Note: the PDK is modified. The flow below ran on ASAP7 with modified .lib files, in which the cells' delays, pin capacitances and power were randomly rescaled. The results are therefore not those of the original ASAP7. The other PDK files (.lef, .gds, wire RC) are unchanged.

$ cat src/rtl/heard_packetizer_pkg.sv
// Shared types for heard_packetizer: packet magic, output FSM states and the FIFO entry layout.
// HEARD_PACKETIZER_PARITY_EN adds a stored even-parity bit to each entry.
package heard_packetizer_pkg;

    localparam logic [7:0] PKT_MAGIC = 8'hA5;

    typedef enum logic [1:0] {IDLE, HDR, PAY} pkt_state_e;

    // seq is always 16 bits wide; narrower counters are zero-extended at push
    typedef struct packed {
        logic [3:0]  lane;
        logic [15:0] seq;
`ifdef HEARD_PACKETIZER_PARITY_EN
        logic        par;
`endif
        logic [31:0] v;
    } entry_t;

    function automatic logic [31:0] make_header(input entry_t e);
        logic p;
`ifdef HEARD_PACKETIZER_PARITY_EN
        p = e.par;
`else
        p = 1'b0;
`endif
        return {PKT_MAGIC, e.lane, p, 3'b000, e.seq};
    endfunction

endpackage

$ cat src/rtl/heard_fifo.sv
// Synchronous power-of-two entry FIFO with full/empty/count and a one-ahead peek port,
// so the packet FSM can chain headers without an idle cycle.
module heard_fifo
    import heard_packetizer_pkg::*;
#(
    parameter int unsigned DEPTH = 4
) (
    input  logic                     CLK,
    input  logic                     RST,
    input  logic                     push,
    input  entry_t                   wdata,
    input  logic                     pop,
    output entry_t                   head,
    output entry_t                   head_next,
    output logic                     full,
    output logic                     empty,
    output logic [$clog2(DEPTH):0]   count
);

    localparam int unsigned AW = $clog2(DEPTH);

    entry_t          mem [DEPTH];
    logic [AW-1:0]   wr_ptr;
    logic [AW-1:0]   rd_ptr;
    logic [AW:0]     cnt;
    logic            do_push;
    logic            do_pop;

    assign full    = (cnt == (AW + 1)'(DEPTH));
    assign empty   = (cnt == '0);
    assign count   = cnt;
    assign do_push = push && !full;
    assign do_pop  = pop && !empty;

    assign head      = mem[rd_ptr];
    assign head_next = mem[rd_ptr + AW'(1)];

    always_ff @(posedge CLK or posedge RST) begin
        if (RST) begin
            wr_ptr <= '0;
            rd_ptr <= '0;
            cnt    <= '0;
        end else begin
            if (do_push) wr_ptr <= wr_ptr + AW'(1);
            if (do_pop)  rd_ptr <= rd_ptr + AW'(1);
            case ({do_push, do_pop})
                2'b10:   cnt <= cnt + (AW + 1)'(1);
                2'b01:   cnt <= cnt - (AW + 1)'(1);
                default: cnt <= cnt;
            endcase
        end
    end

    always_ff @(posedge CLK) begin
        if (do_push) mem[wr_ptr] <= wdata;
    end

endmodule

$ cat src/rtl/heard_packetizer.sv
// Stamps heard() responses with per-lane sequence numbers and serialises them as header/payload
// beats. Optional header parity bit under HEARD_PACKETIZER_PARITY_EN.
module heard_packetizer
    import heard_packetizer_pkg::*;
#(
    parameter int unsigned LANES = 10,
    parameter int unsigned DEPTH = 4,
    parameter int unsigned SEQ_W = 16
) (
    input  logic        CLK,
    input  logic        RST,
    input  logic        heard__ENA,
    input  logic [3:0]  heard_meth,
    input  logic [31:0] heard_v,
    output logic        heard__RDY,
    output logic        pkt__ENA,
    output logic [31:0] pkt_data,
    output logic        pkt_last,
    input  logic        pkt__RDY,
    output logic        err_lane
);

    localparam int unsigned CW = $clog2(DEPTH) + 1;

    pkt_state_e       state;
    logic             up_q;
    logic [SEQ_W-1:0] seq_q [LANES];
    logic             accept;
    logic             lane_ok;
    logic             push;
    logic             pop;
    entry_t           wdata;
    entry_t           head;
    entry_t           head_next;
    logic             full;
    logic             empty;
    logic [CW-1:0]    count;

    assign accept     = heard__ENA && heard__RDY;
    assign lane_ok    = 32'(heard_meth) < LANES;
    assign push       = accept && lane_ok;
    assign pop        = (state == PAY) && pkt__RDY;
    assign heard__RDY = up_q && !full;

    always_comb begin
        wdata      = '0;
        wdata.lane = heard_meth;
        wdata.seq  = 16'(seq_q[heard_meth]);
        wdata.v    = heard_v;
`ifdef HEARD_PACKETIZER_PARITY_EN
        wdata.par  = ^heard_v;
`endif
    end

    heard_fifo #(
        .DEPTH (DEPTH)
    ) u_fifo (
        .CLK       (CLK),
        .RST       (RST),
        .push      (push),
        .wdata     (wdata),
        .pop       (pop),
        .head      (head),
        .head_next (head_next),
        .full      (full),
        .empty     (empty),
        .count     (count)
    );

    // Holds RDY low during reset and for the first cycle after it
    always_ff @(posedge CLK or posedge RST) begin
        if (RST) up_q <= 1'b0;
        else     up_q <= 1'b1;
    end

    always_ff @(posedge CLK or posedge RST) begin
        if (RST) begin
            for (int i = 0; i < int'(LANES); i++) seq_q[i] <= '0;
        end else if (push) begin
            seq_q[heard_meth] <= seq_q[heard_meth] + SEQ_W'(1);
        end
    end

    always_ff @(posedge CLK or posedge RST) begin
        if (RST)                    err_lane <= 1'b0;
        else if (accept && !lane_ok) err_lane <= 1'b1;
    end

    always_ff @(posedge CLK or posedge RST) begin
        if (RST) begin
            state    <= IDLE;
            pkt__ENA <= 1'b0;
            pkt_data <= '0;
            pkt_last <= 1'b0;
        end else begin
            unique case (state)
                IDLE: begin
                    if (!empty) begin
                        state    <= HDR;
                        pkt__ENA <= 1'b1;
                        pkt_data <= make_header(head);
                        pkt_last <= 1'b0;
                    end
                end
                HDR: begin
                    if (pkt__RDY) begin
                        state    <= PAY;
                        pkt_data <= head.v;
                        pkt_last <= 1'b1;
                    end
                end
                PAY: begin
                    if (pkt__RDY) begin
                        // head is popped this edge, so the follower is at head_next
                        if (count > CW'(1)) begin
                            state    <= HDR;
                            pkt_data <= make_header(head_next);
                            pkt_last <= 1'b0;
                        end else begin
                            state    <= IDLE;
                            pkt__ENA <= 1'b0;
                            pkt_data <= '0;
                            pkt_last <= 1'b0;
                        end
                    end
                end
                default: state <= IDLE;
            endcase
        end
    end

endmodule

$ cat config.mk
export PLATFORM = asap7
export DESIGN_NAME = heard_packetizer
export DESIGN_NICKNAME = d
export VERILOG_FILES = /design/src/rtl/heard_packetizer_pkg.sv /design/src/rtl/heard_fifo.sv /design/src/rtl/heard_packetizer.sv
export SDC_FILE = /design/constraint.sdc
export NUM_CORES = 1
export LEC_CHECK = 0
export ABC_AREA = 1
export BUFFER_PORTS_ARGS = -buffer_cell BUFx2_ASAP7_75t_R
export CAP_MARGIN = 20
export CELL_PAD_IN_SITES_DETAIL_PLACEMENT = 1
export CELL_PAD_IN_SITES_GLOBAL_PLACEMENT = 1
export CORE_UTILIZATION = 55
export CORNER = TC
export CTS_CLUSTER_SIZE = 14
export DETAILED_ROUTE_END_ITERATION = 12
export PLACE_DENSITY = 0.9
export SETUP_SLACK_MARGIN = 2.0
export SYNTH_ARGS = -nofsm -noshare
export SYNTH_HDL_FRONTEND = slang
export SYNTH_SLANG_ARGS = --single-unit
export TC_NLDM_LIB_FILES = /design/modified/asap7sc7p5t_AO_RVT_TT_nldm_211120.lib /design/modified/asap7sc7p5t_INVBUF_RVT_TT_nldm_220122.lib /design/modified/asap7sc7p5t_OA_RVT_TT_nldm_211120.lib /design/modified/asap7sc7p5t_SIMPLE_RVT_TT_nldm_211120.lib /design/modified/asap7sc7p5t_SEQ_RVT_TT_nldm_220123.lib
$ cat constraint.sdc
# times in ps, capacitances in fF
create_clock -name CLK -period 2420 [get_ports CLK]
set_input_delay 484 -clock CLK [delete_from_list [all_inputs] [get_ports CLK]]
set_output_delay 484 -clock CLK [all_outputs]
set_load 10 [all_outputs]
$ cat asap7_excerpts/config.mk
# From asap7/config.mk (excerpt)
# A value set with ?= is a default, which the design's own settings replace.
export DONT_USE_CELLS          = *x1p*_ASAP7* *xp*_ASAP7*
export DONT_USE_CELLS          += SDF* ICG*
export PLACE_DENSITY ?= 0.60
export MIN_ROUTING_LAYER       ?= M2
export MIN_CLK_ROUTING_LAYER   ?= M4
export MAX_ROUTING_LAYER       ?= M7
$ cat asap7_excerpts/tech.lef
# From asap7/lef/asap7_tech_1x_201209.lef (excerpt)
LAYER M2
  TYPE ROUTING ;
  DIRECTION HORIZONTAL ;
  WIDTH 0.018 ;
  PITCH 0.045 0.036 ;
END M2
LAYER M3
  TYPE ROUTING ;
  DIRECTION VERTICAL ;
  PITCH 0.036 ;
  WIDTH 0.018 ;
END M3
LAYER M4
  TYPE ROUTING ;
  DIRECTION HORIZONTAL ;
  PITCH 0.048 ;
  WIDTH 0.024 ;
END M4
LAYER M5
  TYPE ROUTING ;
  DIRECTION VERTICAL ;
  PITCH 0.048 ;
  WIDTH 0.024 ;
END M5
LAYER M6
  TYPE ROUTING ;
  DIRECTION HORIZONTAL ;
  PITCH 0.064 ;
  WIDTH 0.032 ;
END M6
LAYER M7
  TYPE ROUTING ;
  DIRECTION VERTICAL ;
  PITCH 0.064 ;
  WIDTH 0.032 ;
  TYPE ROUTING ;
  DIRECTION VERTICAL ;
END M7
# From asap7/lef/asap7sc7p5t_28_R_1x_220121a.lef (excerpt)
SITE asap7sc7p5t
  CLASS CORE ;
  SIZE 0.054 BY 0.270 ;
END asap7sc7p5t
$ cat asap7_excerpts/setRC.tcl
# From asap7/setRC.tcl (excerpt)
# Resistance in kohm and capacitance in fF, per um of wire. Final timing uses extracted values instead.
set_layer_rc -layer M2 -resistance 4.62311E-02 -capacitance 1.84542E-01
set_layer_rc -layer M3 -resistance 3.63251E-02 -capacitance 1.53955E-01
set_layer_rc -layer M4 -resistance 2.03083E-02 -capacitance 1.89434E-01
set_layer_rc -layer M5 -resistance 1.93005E-02 -capacitance 1.71593E-01
set_layer_rc -layer M6 -resistance 1.18619E-02 -capacitance 1.76146E-01
set_layer_rc -layer M7 -resistance 1.25311E-02 -capacitance 1.47030E-01
set_wire_rc -signal -resistance 3.23151E-02 -capacitance 1.73323E-01
set_wire_rc -clock -resistance 5.13971E-02 -capacitance 1.44549E-01
$ cat asap7_excerpts/modified/cells.lib
/* Modified .lib (not the original ASAP7 values) */
/* An excerpt, not the whole library; the values are the modified ones that the flow read. It holds,
   for a selection of cell families, the type with the most instances after synthesis of run 1. It
   also covers part of the worst setup path after synthesis of run 1. Some of that path's arcs have
   their delay table, with only the index points near the path's slews and loads. The other tables
   are samples, cut to their first index points. All files have the units and conditions of the
   first. Everything else is left out. */
/* /design/modified/asap7sc7p5t_AO_RVT_TT_nldm_211120.lib (modified) */
library (asap7sc7p5t_AO_RVT_TT_nldm_211120) {
  delay_model : table_lookup;
  capacitive_load_unit (1,ff);
  leakage_power_unit : "1pW";
  time_unit : "1ps";
  voltage_unit : "1V";
  nom_voltage : 0.7;
  lu_table_template (delay_template_7x7_x1) {
    variable_1 : input_net_transition;
    variable_2 : total_output_net_capacitance;
  }
  power_lut_template (power_template_7x7_x1) {
    variable_1 : input_transition_time;
    variable_2 : total_output_net_capacitance;
  }
  cell (AO21x1_ASAP7_75t_R) {
    area : 0.08748;
    leakage_power () {
      value : 134.68;
    }
    pin (Y) {
      direction : output;
      function : "(A1 * A2) + (B)";
      timing () {
        related_pin : "A1";
        timing_sense : positive_unate;
        timing_type : combinational;
        cell_rise (delay_template_7x7_x1) {
          index_1 ("5, 10");
          index_2 ("0.72, 1.44, 2.88");
          values ( \
            "25.5793, 30.5999, 39.7228", \
            "27.279, 32.2971, 41.4116" \
          );
        }
      }
      internal_power () {
        related_pin : "B";
        when : "(!A1 * !A2)";
        rise_power (power_template_7x7_x1) {
          index_1 ("5, 10, 20");
          index_2 ("0.72, 1.44, 2.88");
          values ( \
            "0.124319, 0.129305, 0.133387", \
            "0.119202, 0.123907, 0.128139", \
            "0.114188, 0.118153, 0.123494" \
          );
        }
      }
    }
    pin (A1) {
      direction : input;
      capacitance : 0.489302;
    }
    pin (A2) {
      direction : input;
      capacitance : 0.501618;
    }
    pin (B) {
      direction : input;
      capacitance : 0.502249;
    }
  }
}
/* /design/modified/asap7sc7p5t_INVBUF_RVT_TT_nldm_220122.lib (modified) */
library (asap7sc7p5t_INVBUF_RVT_TT_nldm_211120) {
  lu_table_template (delay_template_7x7_x1) {
    variable_1 : input_net_transition;
    variable_2 : total_output_net_capacitance;
  }
  cell (BUFx2_ASAP7_75t_R) {
    area : 0.0729;
    leakage_power () {
      value : 216.917;
    }
    pin (Y) {
      direction : output;
      function : "A";
    }
    pin (A) {
      direction : input;
      capacitance : 0.662506;
    }
  }
  cell (BUFx3_ASAP7_75t_R) {
    area : 0.08748;
    pin (Y) {
      direction : output;
      function : "A";
      timing () {
        related_pin : "A";
        timing_sense : positive_unate;
        timing_type : combinational;
        cell_rise (delay_template_7x7_x1) {
          index_1 ("10, 20, 40, 80, 160");
          index_2 ("5.76, 11.52");
          values ( \
            "29.1778, 38.8761", \
            "33.162, 42.7563", \
            "39.7653, 49.4804", \
            "48.6565, 58.3791", \
            "60.718, 70.4626" \
          );
        }
      }
    }
    pin (A) {
      direction : input;
      capacitance : 0.780692;
    }
  }
  cell (INVx1_ASAP7_75t_R) {
    area : 0.04374;
    leakage_power () {
      value : 62.4137;
    }
    pin (Y) {
      direction : output;
      function : "!A";
      timing () {
        related_pin : "A";
        timing_sense : negative_unate;
        timing_type : combinational;
        cell_rise (delay_template_7x7_x1) {
          index_1 ("5, 10, 20");
          index_2 ("0.72, 1.44");
          values ( \
            "8.35765, 11.9079", \
            "10.5262, 14.0552", \
            "14.0278, 18.475" \
          );
        }
      }
    }
    pin (A) {
      direction : input;
      capacitance : 0.545537;
    }
  }
}
/* /design/modified/asap7sc7p5t_OA_RVT_TT_nldm_211120.lib (modified) */
library (asap7sc7p5t_OA_RVT_TT_nldm_211120) {
  lu_table_template (delay_template_7x7_x1) {
    variable_1 : input_net_transition;
    variable_2 : total_output_net_capacitance;
  }
  cell (OAI21x1_ASAP7_75t_R) {
    area : 0.11664;
    leakage_power () {
      value : 162.499;
    }
    pin (Y) {
      direction : output;
      function : "(!A1 * !A2) + (!B)";
      timing () {
        related_pin : "A2";
        timing_sense : negative_unate;
        timing_type : combinational;
        cell_fall (delay_template_7x7_x1) {
          index_1 ("40, 80");
          index_2 ("0.72, 1.44");
          values ( \
            "17.2964, 20.8312", \
            "22.0204, 26.7509" \
          );
        }
      }
    }
    pin (A1) {
      direction : input;
      capacitance : 1.21252;
    }
    pin (A2) {
      direction : input;
      capacitance : 1.03822;
    }
    pin (B) {
      direction : input;
      capacitance : 1.36325;
    }
  }
}
/* /design/modified/asap7sc7p5t_SIMPLE_RVT_TT_nldm_211120.lib (modified) */
library (asap7sc7p5t_SIMPLE_RVT_TT_nldm_211120) {
  lu_table_template (delay_template_7x7_x1) {
    variable_1 : input_net_transition;
    variable_2 : total_output_net_capacitance;
  }
  power_lut_template (power_template_7x7_x1) {
    variable_1 : input_transition_time;
    variable_2 : total_output_net_capacitance;
  }
  cell (AND2x2_ASAP7_75t_R) {
    area : 0.08748;
    leakage_power () {
      value : 191.726;
    }
    pin (Y) {
      direction : output;
      function : "(A * B)";
      timing () {
        related_pin : "B";
        timing_sense : positive_unate;
        timing_type : combinational;
        cell_rise (delay_template_7x7_x1) {
          index_1 ("40, 80");
          index_2 ("1.44, 2.88");
          values ( \
            "34.439, 38.7652", \
            "42.3919, 46.7652" \
          );
        }
      }
    }
    pin (A) {
      direction : input;
      capacitance : 0.497826;
    }
    pin (B) {
      direction : input;
      capacitance : 0.542112;
    }
  }
  cell (AND3x1_ASAP7_75t_R) {
    area : 0.08748;
    pin (Y) {
      direction : output;
      function : "(A * B * C)";
      timing () {
        related_pin : "B";
        timing_sense : positive_unate;
        timing_type : combinational;
        cell_rise (delay_template_7x7_x1) {
          index_1 ("40, 80, 160");
          index_2 ("0.72, 1.44, 2.88");
          values ( \
            "35.7018, 40.2391, 47.9583", \
            "42.5896, 47.1573, 55.0214", \
            "52.0065, 56.8169, 64.8096" \
          );
        }
      }
    }
    pin (A) {
      direction : input;
      capacitance : 0.607448;
    }
    pin (B) {
      direction : input;
      capacitance : 0.569605;
    }
    pin (C) {
      direction : input;
      capacitance : 0.568859;
    }
  }
  cell (NAND2x1_ASAP7_75t_R) {
    area : 0.08748;
    leakage_power () {
      value : 135.029;
    }
    pin (Y) {
      direction : output;
      function : "(!A) + (!B)";
      timing () {
        related_pin : "B";
        timing_sense : negative_unate;
        timing_type : combinational;
        cell_rise (delay_template_7x7_x1) {
          index_1 ("20, 40, 80");
          index_2 ("0.72, 1.44");
          values ( \
            "20.0957, 25.3376", \
            "26.8416, 33.9936", \
            "36.4706, 46.3517" \
          );
        }
        cell_fall (delay_template_7x7_x1) {
          index_1 ("10, 20, 40");
          index_2 ("1.44, 2.88, 5.76");
          values ( \
            "15.5145, 21.7659, 34.2761", \
            "19.7943, 26.796, 39.2383", \
            "25.5178, 34.9823, 49.4596" \
          );
        }
      }
    }
    pin (A) {
      direction : input;
      capacitance : 0.851557;
    }
    pin (B) {
      direction : input;
      capacitance : 0.851685;
    }
  }
  cell (NOR2x1_ASAP7_75t_R) {
    area : 0.08748;
    leakage_power () {
      value : 114.888;
    }
    pin (Y) {
      direction : output;
      function : "(!A * !B)";
      timing () {
        related_pin : "B";
        timing_sense : negative_unate;
        timing_type : combinational;
        cell_rise (delay_template_7x7_x1) {
          index_1 ("20, 40");
          index_2 ("0.72, 1.44, 2.88");
          values ( \
            "19.8902, 25.6368, 35.0293", \
            "25.3945, 33.0705, 45.1342" \
          );
        }
      }
      internal_power () {
        related_pin : "B";
        rise_power (power_template_7x7_x1) {
          index_1 ("5, 10, 20");
          index_2 ("0.72, 1.44");
          values ( \
            "0.328437, 0.334873", \
            "0.318024, 0.327928", \
            "0.310874, 0.316152" \
          );
        }
      }
    }
    pin (A) {
      direction : input;
      capacitance : 0.941278;
    }
    pin (B) {
      direction : input;
      capacitance : 0.956149;
    }
  }
  cell (OR2x2_ASAP7_75t_R) {
    area : 0.08748;
    leakage_power () {
      value : 142.677;
    }
    pin (Y) {
      direction : output;
      function : "(A) + (B)";
      timing () {
        related_pin : "A";
        timing_sense : positive_unate;
        timing_type : combinational;
        cell_rise (delay_template_7x7_x1) {
          index_1 ("5, 10");
          index_2 ("1.44, 2.88, 5.76");
          values ( \
            "28.0352, 33.1471, 42.2919", \
            "30.7083, 35.8445, 44.9934" \
          );
        }
      }
    }
    pin (A) {
      direction : input;
      capacitance : 0.461112;
    }
    pin (B) {
      direction : input;
      capacitance : 0.473895;
    }
  }
  cell (TIEHIx1_ASAP7_75t_R) {
    area : 0.04374;
    leakage_power () {
      value : 1.35032;
    }
    pin (H) {
      direction : output;
      function : "1";
    }
  }
  cell (XOR2x2_ASAP7_75t_R) {
    area : 0.16038;
    leakage_power () {
      value : 268.01;
    }
    pin (Y) {
      direction : output;
      function : "(A * !B) + (!A * B)";
      timing () {
        related_pin : "A";
        timing_sense : positive_unate;
        timing_type : combinational;
        when : "!B";
        cell_rise (delay_template_7x7_x1) {
          index_1 ("5, 10");
          index_2 ("1.44, 2.88");
          values ( \
            "31.1324, 36.4123", \
            "32.7627, 38.039" \
          );
        }
      }
    }
    pin (A) {
      direction : input;
      capacitance : 0.84717;
    }
    pin (B) {
      direction : input;
      capacitance : 0.894269;
    }
  }
}
/* /design/modified/asap7sc7p5t_SEQ_RVT_TT_nldm_220123.lib (modified) */
library (asap7sc7p5t_SEQ_RVT_TT_nldm_220123) {
  lu_table_template (delay_template_7x7) {
    variable_1 : input_net_transition;
    variable_2 : total_output_net_capacitance;
  }
  power_lut_template (passive_power_template_7x1) {
    variable_1 : input_transition_time;
  }
  cell (DFFHQNx1_ASAP7_75t_R) {
    area : 0.2916;
    leakage_power () {
      value : 238.926;
    }
    pin (QN) {
      direction : output;
      function : "IQN";
      timing () {
        related_pin : "CLK";
        timing_sense : non_unate;
        timing_type : rising_edge;
        cell_rise (delay_template_7x7) {
          index_1 ("5, 10, 20");
          index_2 ("0.72, 1.44");
          values ( \
            "67.0464, 74.0147", \
            "69.5142, 76.4903", \
            "74.1735, 81.1516" \
          );
        }
      }
    }
    pin (CLK) {
      direction : input;
      capacitance : 0.598167;
      internal_power () {
        when : "(!D * !QN)";
        fall_power (passive_power_template_7x1) {
          index_1 ("5, 10, 20");
          values ( \
            "1.04438, 1.03814, 1.0274" \
          );
        }
      }
    }
    pin (D) {
      direction : input;
      capacitance : 0.704116;
    }
    ff (IQN,IQNN) {
      clocked_on : "CLK";
      next_state : "!D";
    }
  }
}
Results with the modified .lib:
# Yosys cells after proc, flatten, opt, wreduce, memory -nomap -nowiden
# Memories as Yosys holds them, arrays and structs flattened.
# Index checks and enable logic that the tools add are counted.
# W data, S select, Z words.
word_totals:
  n_memories: 1
  out_inout_bits: 36
  mem_bits_rw: 208
  wordCells: 85
  inputBits: 40
  register_bits: 205
op_classes:
  n_lt_le_gt_ge: 4
  add_sub_neg: 5
  eq_ne: 9
  muxes: 27
  reduce_logical: 19
  bitwise: 1
memory_table:
  columns: ["memory", "words", "width", "read_ports", "rd_ports_with_merged_regs", "wr", "line_no", "text"]
  rows:
  - ["u_fifo.mem", 4, 52, 2, 0, 1, "heard_fifo.sv:22", "entry_t mem [DEPTH];"]
op_table:
  columns: ["cell", "count"]
  rows:
  - ["$bwmux W160", 1]
  - ["$mux W32", 4]
  - ["$pmux W32 S3", 1]
  - ["$bmux W16 S4", 1]
  - ["$demux W16 S4", 1]
  - ["$mux W16", 3]
  - ["$add A16 B1 Y16 const B", 1]
  - ["$mux W1", 9]
  - ["$logic_and A1 B1 Y1", 8]
  - ["$ne A2 B2 Y1 const B", 4]
  - ["$reduce_and A4 Y1", 2]
  - ["$mux W2", 3]
  - ["$pmux W2 S3", 1]
  - ["$pmux W3 S2", 1]
  - ["$ge A5 B5 Y1 const B", 1]
  - ["$lt A5 B1 Y1 const B", 1]
  - ["$not A4 Y5", 1]
  - ["$add A2 B1 Y2 const B", 2]
  - ["$eq A2 B1 Y1 const B", 2]
  - ["$eq A2 B2 Y1 const B", 2]
  - ["$lt A4 B4 Y1 const B", 1]
  - ["$reduce_bool A2 Y1", 2]
  - ["$add A3 B1 Y3 const B", 1]
  - ["$eq A3 B3 Y1 const B", 1]
  - ["other kinds (9)", 11]

# Longest topological paths before layout
# Gate-level depths: netlist of run 1.
depth:
  depth_word: 8
  mapped_depth: 14
  mapped_depth_nobuf: 13

# Hierarchy
# From an unflattened synthesis of run 1, not the netlist that was laid out.
unflattened:
  cells_unflattened: 2631
  hier_area_um2: 335.150
by_module_without_submodules:
  columns: ["module", "seq_area_each_um2", "cells_each", "area_per_inst_um2", "instances"]
  rows:
  - ["heard_packetizer", 75.058, 1237, 171.169, 1]
  - ["heard_fifo", 63.306, 1394, 163.981, 1]

# Worst setup path before layout of run 1
# OpenSTA, ideal clock, no wires.
synth_timing:
  path_kind: "input -> register"
  from: "in heard_meth[3]"
  to: "reg seq_q[63] in the netlist's numbering"
  setup_slack_ps: 1512.9
  cell_stages: 11
  arrival_ps: 868.2
  setup_time_ps: 38.9
  path_cell_list: "NOR2x1 BUFx3 OAI21x1 NAND3x1 AND2x2 NAND2x1 NOR2x1 AND3x1 BUFx3 OAI21x1 NAND2x1"
synth_between:
  elab_chain_cells: 6
  word_cells_on_any_way: 13
synth_rtl:
  columns: ["element", "line_no", "text"]
  rows:
  - ["start, declared", "heard_packetizer.sv:13", "input logic [3:0] heard_meth,"]
  - ["$not A4 Y5 (implied by the code)", "heard_packetizer.sv:80", "seq_q[heard_meth] <= seq_q[heard_meth] + SEQ_W'(1);"]
  - ["$bmux W16 S4, or another cell as far along", "heard_packetizer.sv:80", null]
  - ["$mux W16 (implied by the code) or $logic_and A1 B1 Y1 (tied branches)", "heard_packetizer.sv:80", null]
  - ["$mux W16 (implied by the code)", "heard_packetizer.sv:80", null]
  - ["$add A16 B1 Y16 or $demux W16 S4 (tied branches)", "heard_packetizer.sv:80", null]
  - ["$bwmux W160", "heard_packetizer.sv:80", null]
  - ["end signal, assigned by index", "heard_packetizer.sv:80", null]
  - ["end, declared", "heard_packetizer.sv:27", "logic [SEQ_W-1:0] seq_q [LANES];"]
# Several ways; a longest one is shown, not always the timed one. The select of a mux whose other input is x is not followed.
# A chain may end at the register's enable or synchronous reset.

# Final worst setup path of run 1
layout_timing:
  from: "in heard_meth[1]"
  to: "reg seq_q[159] in the netlist's numbering"
# Same word-level chain as after synthesis.

# The excerpt's cells in the synthesized netlist of run 1
synth_cell_usage:
  columns: ["cell_type", "count", "area_um2"]
  rows:
  - ["AO21x1", 491, 42.953]
  - ["NOR2x1", 312, 27.294]
  - ["DFFHQNx1", 208, 60.653]
  - ["INVx1", 208, 9.098]
  - ["NAND2x1", 153, 13.384]
  - ["OAI21x1", 140, 16.330]
  - ["BUFx2", 125, 9.112]
  - ["AND2x2", 87, 7.611]
  - ["AND3x1", 68, 5.949]
  - ["OR2x2", 15, 1.312]
  - ["BUFx3", 12, 1.050]
  - ["XOR2x2", 9, 1.443]
  - ["TIEHIx1", 1, 0.044]
  - ["types not in the excerpt (27)", 489, 113.389]
  - ["all cells", 2318, 309.621]

# Worst setup path after synthesis of run 1, arc by arc
# OpenSTA, ideal clock, no wires.
synth_path_start:
  path_kind: "input -> register"
  port_arrival_ps: 484.0
synth_arcs:
  columns: ["cell_type", "arc", "edges", "input_slew_ps", "load_fF", "cell_delay_ps", "t_out_ps"]
  rows:
  - ["NOR2x1", "A -> Y", "fall -> rise", 0.0, 4.55, 37.2, 521.2]
  - ["BUFx3", "A -> Y", "rise -> rise", 69.9, 9.70, 53.1, 574.2]
  - ["OAI21x1", "B -> Y", "rise -> fall", 41.3, 1.04, 21.7, 596.0]
  - ["NAND3x1", "B -> Y", "fall -> rise", 23.8, 3.89, 48.2, 644.2]
  - ["AND2x2", "B -> Y", "rise -> rise", 74.5, 2.44, 44.3, 688.5]
  - ["NAND2x1", "B -> Y", "rise -> fall", 20.9, 2.46, 25.1, 713.6]
  - ["NOR2x1", "B -> Y", "fall -> rise", 31.5, 2.39, 37.1, 750.8]
  - ["AND3x1", "B -> Y", "rise -> rise", 48.1, 0.78, 37.5, 788.2]
  - ["BUFx3", "A -> Y", "rise -> rise", 17.9, 10.38, 40.0, 828.3]
  - ["OAI21x1", "A2 -> Y", "rise -> fall", 42.2, 0.85, 18.2, 846.5]
  - ["NAND2x1", "B -> Y", "fall -> rise", 25.2, 0.71, 21.8, 868.2]
synth_path_end:
  arrival_ps: 868.2
  required_ps: 2381.1
  setup_slack_ps: 1512.9

Results with the modified .lib:
==> impl_metrics.env, run 1 <==
export IMPL_status="completed"
export IMPL_avgSynthCellArea_um2=0.1336
export IMPL_clock_sinks=413
export IMPL_die_h_um=25.73
export IMPL_start_kind="primary input"
export IMPL_worst_pin_slew_ps=289.3
export IMPL_clk_insertion_delay_late_ps=128
export IMPL_crit_type="in2reg"
export IMPL_layout_commonest_cell="AO21x1"
export IMPL_synthXorXnorAreaFrac_pct=0.5698
export IMPL_dp_hpwl_um=4654
export IMPL_most_common_layout_cells="491 x AO21x1, 312 x NOR2x1, 222 x INVx1"
export IMPL_clk_pin_slew_ps=17
export IMPL_antenna_cells=0
export IMPL_max_cap_violations=0
export IMPL_crit_path_top_delay_cell="INVx4"
export IMPL_synth_simple_area_share_pct=20.06
export IMPL_wire_per_inst_um=2.699
export IMPL_final_area_um2=332.1
export IMPL_placeableCoreArea_um2=555.6
export IMPL_numCtsBuffers=35
export IMPL_yosys_most_used_dff="DFFHQNx1"
export IMPL_grt_pass1_wl_um=11280
export IMPL_crit_fanout=56
export IMPL_chipWidth_um=25.73
export IMPL_holdBufCountCts=0
export IMPL_postSynthCellCount=2318
export IMPL_power_density_mw_per_mm2=3884
export IMPL_first_global_vias=20659
export IMPL_setup_viol=0
export IMPL_peakVddDrop_uv=1249
export IMPL_synth_largest_area_cell="DFFASRHQNx1"
export IMPL_nets=2553
export IMPL_crit_path_end_kind="register"
export IMPL_yosysWarnings=1
export IMPL_crit_arrival_ps=1311
export IMPL_vias_per_cell=7.888
export IMPL_layout_drive_gt1_share_pct=12.72
export IMPL_synth_seq_area_share_pct=44.69
export IMPL_port_buffers=75
export IMPL_cts_htree_levels=2
export IMPL_cts_resized=0
export IMPL_syn_area_um2=309.6
export IMPL_synth_top_area_share_pct=25.10
export IMPL_syn_to_final_growth_pct=7.252
export IMPL_cts_buffer_depth=3
export IMPL_root_buffer="BUFx8"
export IMPL_grt_max_degree=109
export IMPL_synth_ff_latch_count=413
export IMPL_synthAdderAreaFrac_pct=0
export IMPL_drt_iter0_drc=428
export IMPL_routabilityCongestion=0.5823
export IMPL_fin_crit_sh_pct=50.89
export IMPL_hold_violations=0
export IMPL_synth_async_reset_ratio_pct=49.64
export IMPL_p_leak_nw=293.0
export IMPL_start_util_pct=55.73
export IMPL_max_stage_delay_ps=128
export IMPL_synthTopCellsByArea="DFFASRHQNx1 25%, DFFHQNx1 20%, AO21x1 14%"
export IMPL_vias=21337
export IMPL_post_cts_setup_buffers=0
export IMPL_tns_ps=0
export IMPL_min_period_ps=1232
export IMPL_synth_cell_type_count=40
export IMPL_hold_class="reg2reg"
export IMPL_place_area_um2=319.8
export IMPL_drt_first_pass_iters=5
export IMPL_io_pins=76
export IMPL_cpLargestDelayFamily="simple AND/OR/NAND/NOR gates"
export IMPL_antenna_left=0
export IMPL_route_detailed_drc=0
export IMPL_synth_comb_area_leader="compound AO/OA/AOI/OAI gates"
export IMPL_cp_buffers_inverters=3
export IMPL_relSlewSlack_pct=9.580
export IMPL_slew_violations=0
export IMPL_rows=87
export IMPL_grt_usage_pct=13.18
export IMPL_synth_compound_area_share_pct=27.47
export IMPL_wirelength_um=7301
export IMPL_path_cells="BUFx2 -> BUFx3 -> INVx4 -> NAND2x2 -> NOR2x1 -> OAI21x1 -> NAND3x1 -> AND2x4 -> NAND2x1 -> NOR2x1 -> AOI21x1 -> OAI21x1 -> NAND2x1"
export IMPL_fin_worst_skew_ps=17.04
export IMPL_overflow=0
export IMPL_die_area_um2=661.8
export IMPL_cts_tree="done"
export IMPL_required_ps=2499
export IMPL_grt_setup_unrepaired="false"
export IMPL_max_freq_mhz=812.0
==> routing by layer <==
layer	GRT usage (%)	wire, um	vias to the layer above	share of wire, %
M7	0	0	-	0
M6	0	0	0	0
M5	1.628	109	0	1.5
M4	2.779	817	127	11
M3	29.85	3893	1349	53
M2	29.32	2480	12041	34
M1	-	-	7820	-
==> cells in the mapped netlist (12+ instances only) <==
master	n
DFFHQNx1	208
DFFASRHQNx1	205
OR2x2	15
BUFx2	125
AO21x1	491
INVx1	208
NAND2x1	153
NOR2x1	312
OAI21x1	140
AO32x1	19
AND2x2	87
BUFx3	12
OAI22x1	21
AND3x1	68
OA21x2	23
AOI21x1	120
==> power by group <==
group	switching, mW	total (mW)	internal (mW)
sequential	0.0527	0.622	0.570
combinational	0.209	0.440	0.231
clock	0.0923	0.227	0.135
total	0.354	1.29	0.935
==> worst paths after layout <==
check,startpoint,end,slack (ps),cells past startpoint
hold / removal,u_fifo.mem[3][46]$_DFFE_PP_,u_fifo.mem[3][46]$_DFFE_PP_,80,1
setup reg to reg,state[1]$_DFFE_PP0P_,pkt_data[31]$_DFFE_PP0P_,1643,10
max in group asynchronous,RST,pkt_data[27]$_DFFE_PP0P_,1702,4
min in group asynchronous,RST,seq_q[77]$_DFFE_PP0P_,371,2
setup / recovery,heard_meth[1],seq_q[159]$_DFFE_PP0P_,1188,13
hold reg to reg,u_fifo.mem[3][46]$_DFFE_PP_,u_fifo.mem[3][46]$_DFFE_PP_,80,1
==> area by class of cell <==
type                            instances  area (um^2)
Tie cell                              206        9.010
Tap cell                              174        5.074
Timing Repair Buffer                  105        8.456
Fill cell                            3862        223.5
Sequential cell                       413        138.4
Multi-Input combinational cell       1534        148.9
Clock inverter                         20        1.823
Clock buffer                           35        10.50
Inverter                              218        9.914
==> sequential cells by signal, summed over array words and instances, names as in the netlist <==
signal,count
err_lane,1
pkt__ENA,1
pkt_data,32
pkt_last,1
seq_q,160
state,2
u_fifo.count,3
u_fifo.mem,208
u_fifo.rd_ptr,2
u_fifo.wr_ptr,2
up_q,1
==> per-stage QoR <==
step | setup slack [ps] | power (mW) | hold WS (ps) | instances | util (%)
after floorplan | 1089 | 1.021 | 75.92 | 2523 | -
after global placement | 1106 | 1.060 | 78.38 | 2650 | 57.55
after detailed placement | 1087 | 1.071 | 79.44 | 2650 | 57.55
after CTS | 1205 | 1.288 | 79.46 | 2705 | 59.77
after global routing | 1170 | 1.317 | 83.26 | 2705 | 59.77
final | 1188 | 1.290 | 80.23 | 2705 | 59.77
==> logic make-up (layout without fill, tap and decap cells) <==
group / Yosys count / in the layout
AO/OA/AOI/OAI: 843 / 843
XOR/XNOR: 11 / 11
buffers and inverters: 370 / 378
flip-flops: 413 / 413
other: 1 / 206
AND/OR/NAND/NOR: 680 / 680
(Power assumes the default switching activity.)
==> run 2: changes to the inputs <==
--- a/config.mk
+++ b/config.mk
@@ -10,11 +10,11 @@
 export CAP_MARGIN = 20
 export CELL_PAD_IN_SITES_DETAIL_PLACEMENT = 1
 export CELL_PAD_IN_SITES_GLOBAL_PLACEMENT = 1
-export CORE_UTILIZATION = 55
+export CORE_UTILIZATION = 51
 export CORNER = TC
 export CTS_CLUSTER_SIZE = 14
 export DETAILED_ROUTE_END_ITERATION = 12
-export PLACE_DENSITY = 0.9
+export PLACE_DENSITY = 0.85
 export SETUP_SLACK_MARGIN = 2.0
 export SYNTH_ARGS = -nofsm -noshare
 export SYNTH_HDL_FRONTEND = slang
==> constraint.sdc (replaced) <==
# times in ps, capacitances in fF
create_clock -name CLK -period 1180 [get_ports CLK]
set_input_delay 236 -clock CLK [delete_from_list [all_inputs] [get_ports CLK]]
set_output_delay 236 -clock CLK [all_outputs]
set_load 10 [all_outputs]
Results with the modified .lib:
==> impl_metrics.env, run 2 (synthesized netlist as in run 1, its figures left out) <==
export IMPL_holdWs_ps=78.53
export IMPL_m4WireLength_um=667
export IMPL_peakVddDrop_uv=2869
export IMPL_most_common_layout_cells="491 x AO21x1, 312 x NOR2x1, 227 x INVx1"
export IMPL_fillerInstances=4077
export IMPL_p_sw_share_pct=27.41
export IMPL_antenna_left=0
export IMPL_clk_insertion_delay_late_ps=126
export IMPL_start_util_pct=51.86
export IMPL_multi_input_area_um2=148.9
export IMPL_drt_iter0_drc=451
export IMPL_dr_wl_m3_um=3842
export IMPL_clockPowerShare_pct=17.9
export IMPL_clock_sinks=413
export IMPL_setup_viol=0
export IMPL_layout_commonest_cell="AO21x1"
export IMPL_grt_usage_pct=12.22
export IMPL_combPwrFrac_pct=34.0
export IMPL_nets=2547
export IMPL_hold_class="reg2reg"
export IMPL_regMostFlops="u_fifo.mem"
export IMPL_dp_hpwl_um=4635
export IMPL_routabilityCongestion=0.5746
export IMPL_place_area_um2=319.5
export IMPL_grt_setup_unrepaired="false"
export IMPL_p_leak_nw=292.1
export IMPL_cts_resized=0
export IMPL_root_buffer="BUFx8"
export IMPL_post_cts_setup_buffers=0
export IMPL_cts_htree_levels=2
export IMPL_max_freq_mhz=1148
export IMPL_final_util_pct=55.67
export IMPL_holdBufCountCts=0
export IMPL_cp_buffers_inverters=2
export IMPL_cpLargestDelayFamily="simple AND/OR/NAND/NOR gates"
export IMPL_max_cap_violations=0
export IMPL_seqCellArea_um2=138.4
export IMPL_wirelength_um=7237
export IMPL_path_cells="BUFx3 -> INVx6 -> NAND2x1 -> AOI21x1 -> OAI21x1 -> NAND3x1 -> AND2x4 -> NAND2x1 -> NOR2x1 -> AOI21x1 -> OAI21x1 -> NAND2x1"
export IMPL_cts_tree="done"
export IMPL_crit_top_cell="NAND2x1"
export IMPL_drt_first_pass_iters=4
export IMPL_largest_reg_flops=208
export IMPL_chipWidth_um=26.64
export IMPL_final_area_um2=332.4
export IMPL_crit_arrival_ps=952
export IMPL_power_switching_mw=0.7274
export IMPL_crit_fanout=41
export IMPL_slew_violations=0
export IMPL_hold_violations=0
export IMPL_status="completed"
export IMPL_layout_drive_gt1_share_pct=12.52
export IMPL_placeableCoreArea_um2=597.1
export IMPL_worst_pin_slew_ps=271.0
export IMPL_cts_buffer_depth=3
export IMPL_die_h_um=26.64
export IMPL_fin_worst_skew_ps=12.71
export IMPL_power_density_mw_per_mm2=7985
export IMPL_numCtsBuffers=35
export IMPL_antenna_cells=0
export IMPL_topRoutingLayerUsed="M5"
export IMPL_vias_per_cell=7.902
export IMPL_crit_path_end_kind="register"
export IMPL_required_ps=1261
export IMPL_relSlewSlack_pct=15.32
export IMPL_min_period_ps=870.9
export IMPL_vias=21423
export IMPL_syn_to_final_growth_pct=7.351
export IMPL_rows=90
export IMPL_wire_per_inst_um=2.669
export IMPL_largestRegisters="u_fifo.mem: 208 flops, seq_q: 160 flops, pkt_data: 32 flops"
export IMPL_start_kind="primary input"
export IMPL_route_detailed_drc=0
export IMPL_port_buffers=75
export IMPL_drt_m2_wl_um=2609
export IMPL_fin_crit_sh_pct=73.81
export IMPL_max_stage_delay_ps=124
export IMPL_crit_path_top_delay_cell="AOI21x1"
export IMPL_grt_pass1_wl_um=11130
export IMPL_first_global_vias=20500
export IMPL_grt_max_degree=109
export IMPL_die_area_um2=709.6
export IMPL_tns_ps=0
export IMPL_crit_type="in2reg"
export IMPL_clk_pin_slew_ps=18
export IMPL_seqPwrFrac_pct=48.1
export IMPL_overflow=0
export IMPL_intPower_mw=1.926
export IMPL_io_pins=76
[run 2: layout make-up]
class / instances / area share [%]
multi-input combinational: 1534 / 44.81
tie: 206 / 2.711
sequential: 413 / 41.63
clock buffer: 36 / 3.255
inverter: 218 / 2.983
clock inverter: 25 / 0.6317
tap: 180 / 1.579
timing repair buffer: 99 / 2.404
[run 2: through the flow]
step           setup slack [ps]  total power, mW  cells
6_report                  309.1            2.654   2711
5_1_grt                   293.4            2.713   2711
4_1_cts                   330.9            2.653   2711
3_5_place_dp              214.2            2.197   2650
3_3_place_gp              229.7            2.179   2650
2_1_floorplan             97.42            2.094   2523
[run 2: path summary, 6_finish.rpt]
| path | start | to | slack, ps | cells past startpoint |
|---|---|---|---|---|
| max | heard_meth[0] | seq_q[111]$_DFFE_PP0P_ | 309 | 12 |
| min | u_fifo.mem[3][46]$_DFFE_PP_ | u_fifo.mem[3][46]$_DFFE_PP_ | 79 | 1 |
| max reg2reg | state[1]$_DFFE_PP0P_ | pkt_data[31]$_DFFE_PP0P_ | 322 | 9 |
| max in group asynchronous | RST | seq_q[99]$_DFFE_PP0P_ | 838 | 3 |
| min in group asynchronous | RST | seq_q[55]$_DFFE_PP0P_ | 127 | 2 |
| min reg2reg | u_fifo.mem[3][46]$_DFFE_PP_ | u_fifo.mem[3][46]$_DFFE_PP_ | 79 | 1 |
[run 2: metal layers]
metal / global-route usage [%] / vias up
M7: 0 / -
M3: 27.62 / 1194
M5: 1.577 / 0
M6: 0 / 0
M1: - / 7813
M2: 27.58 / 12301
M4: 2.181 / 115
[run 2: power groups by stage]
stage / sequential (mW) / combinational, mW / clock, mW
after floorplan: 1.29 / 0.807 / 0
after global routing: 1.28 / 0.939 / 0.490
after CTS: 1.28 / 0.900 / 0.476
after global placement: 1.29 / 0.884 / 0
final: 1.28 / 0.903 / 0.475
after detailed placement: 1.30 / 0.897 / 0
==> run 3: changes to the inputs <==
==> constraint.sdc (replaced) <==
# times in ps, capacitances in fF
create_clock -name CLK -period 850 [get_ports CLK]
set_input_delay 170 -clock CLK [delete_from_list [all_inputs] [get_ports CLK]]
set_output_delay 170 -clock CLK [all_outputs]
set_load 10 [all_outputs]
Results with the modified .lib:
==> impl_metrics.env, run 3 (synthesized netlist as in run 1, its figures left out) <==
export IMPL_status="completed"
export IMPL_start_kind="register"
export IMPL_fin_crit_sh_pct=85.47
export IMPL_route_detailed_drc=0
export IMPL_holdWs_ps=62.64
export IMPL_seqCellArea_um2=138.4
export IMPL_fin_worst_skew_ps=13.09
export IMPL_max_freq_mhz=1376
export IMPL_vias_per_cell=7.793
export IMPL_grt_setup_unrepaired="false"
export IMPL_cts_htree_levels=2
export IMPL_slew_violations=0
export IMPL_fillerInstances=4139
export IMPL_grt_pass1_wl_um=10980
export IMPL_routabilityCongestion=0.5649
export IMPL_worst_pin_slew_ps=272.9
export IMPL_largest_reg_flops=208
export IMPL_port_buffers=75
export IMPL_layout_commonest_cell="AO21x1"
export IMPL_overflow=0
export IMPL_wire_per_inst_um=2.609
export IMPL_nets=2562
export IMPL_grt_max_degree=109
export IMPL_die_h_um=26.64
export IMPL_numCtsBuffers=35
export IMPL_clock_sinks=413
export IMPL_post_cts_setup_buffers=0
export IMPL_crit_path_end_kind="register"
export IMPL_wirelength_um=7093
export IMPL_clk_insertion_delay_late_ps=126
export IMPL_required_ps=943
export IMPL_cts_buffer_depth=3
export IMPL_start_util_pct=51.86
export IMPL_holdBufCountCts=0
export IMPL_relSlewSlack_pct=14.72
export IMPL_crit_type="reg2reg"
export IMPL_final_util_pct=55.90
export IMPL_hold_violations=0
export IMPL_vias=21189
export IMPL_rows=90
export IMPL_cts_resized=0
export IMPL_most_common_layout_cells="491 x AO21x1, 312 x NOR2x1, 221 x INVx1"
export IMPL_min_period_ps=726.5
export IMPL_drt_iter0_drc=390
export IMPL_first_global_vias=20251
export IMPL_p_leak_nw=298.9
export IMPL_fin_ws_ps=123.5
export IMPL_rrSetupSlack_ps=123
export IMPL_io_pins=76
export IMPL_hold_class="in2reg"
export IMPL_syn_to_final_growth_pct=7.798
export IMPL_setup_viol=0
export IMPL_cts_tree="done"
export IMPL_drt_first_pass_iters=4
export IMPL_multi_input_area_um2=148.9
export IMPL_dp_hpwl_um=4620
export IMPL_antenna_left=0
export IMPL_placeableCoreArea_um2=597.1
export IMPL_preCtsSetupSlack_ps=39.61
export IMPL_crit_fanout=35
export IMPL_die_area_um2=709.6
export IMPL_crit_arrival_ps=820
export IMPL_power_density_mw_per_mm2=10990
export IMPL_regMostFlops="u_fifo.mem"
export IMPL_largestRegisters="u_fifo.mem: 208 flops, seq_q: 160 flops, pkt_data: 32 flops"
export IMPL_antenna_cells=0
export IMPL_layout_drive_gt1_share_pct=13.04
export IMPL_max_cap_violations=0
export IMPL_peakVddDrop_uv=3373
export IMPL_root_buffer="BUFx8"
export IMPL_chipWidth_um=26.64
export IMPL_grt_usage_pct=12.03
export IMPL_clk_pin_slew_ps=18
export IMPL_tns_ps=0
export IMPL_power_total_mw=3.667
==> run 3: changes by cell type in the layout (fill, tap and decap cells not counted), sizes merged <==
cell | before | now
BUF | 135 | 149
CKINVDC | 3 | 2
INV | 240 | 235
==> run 3: path summary, 6_finish.rpt <==
| kind | startpoint | end | depth (start not counted) |
|---|---|---|---|
| setup / recovery | state[1]$_DFFE_PP0P_ | pkt_data[8]$_DFFE_PP0P_ | 9 |
| hold / removal | pkt__RDY | state[0]$_DFFE_PP0P_ | 2 |
| setup reg to reg | state[1]$_DFFE_PP0P_ | pkt_data[8]$_DFFE_PP0P_ | 9 |
| hold reg to reg | u_fifo.mem[3][46]$_DFFE_PP_ | u_fifo.mem[3][46]$_DFFE_PP_ | 1 |
| max in group asynchronous | RST | seq_q[95]$_DFFE_PP0P_ | 3 |
| min in group asynchronous | RST | seq_q[126]$_DFFE_PP0P_ | 2 |
==> run 3: area by class of cell <==
type	instances	area share, %
clock buffer	35	3.145
clock inverter	19	0.5155
inverter	218	2.992
multi-input combinational	1534	44.62
sequential	413	41.46
tap	180	1.573
tie	206	2.700
timing repair buffer	114	2.997
==> run 3: stage by stage <==
| stage | instances | area [um^2] |
|---|---|---|
| 2_1_floorplan | 2523 | 318.6 |
| 6_report | 2719 | 333.8 |
| 5_1_grt | 2719 | 333.8 |
| 3_5_place_dp | 2665 | 321.5 |
| 3_3_place_gp | 2665 | 321.5 |
| 4_1_cts | 2719 | 333.8 |
==> run 3: per-layer routing <==
layer / vias up / track usage, % / share of wire [%] / wire, um
M1: 7836 / - / - / -
M5: 2 / 1.985 / 2.0 / 141
M6: 2 / 0 / 0 / 0
M2: 12146 / 27.21 / 37 / 2593
M4: 112 / 1.674 / 8.3 / 590
M3: 1091 / 27.20 / 53 / 3761
M7: - / 0 / 0.099 / 7
==> run 3: report_power, final <==
group,switching (mW),total [mW],internal (mW)
Sequential,0.148,1.77,1.62
Combinational,0.594,1.25,0.659
Clock,0.261,0.644,0.383
Total,1.00,3.67,2.66
==> run 3: critical path, cell delays in order (launching register included) <==
cell	delay, ps
DFFASRHQNx1	103
INVx1	56
NAND2x1	46
NAND2x1	45
AND2x2	43
INVx1	46
NAND2x2	105
INVx2	121
AO32x1	102
INVx1	15
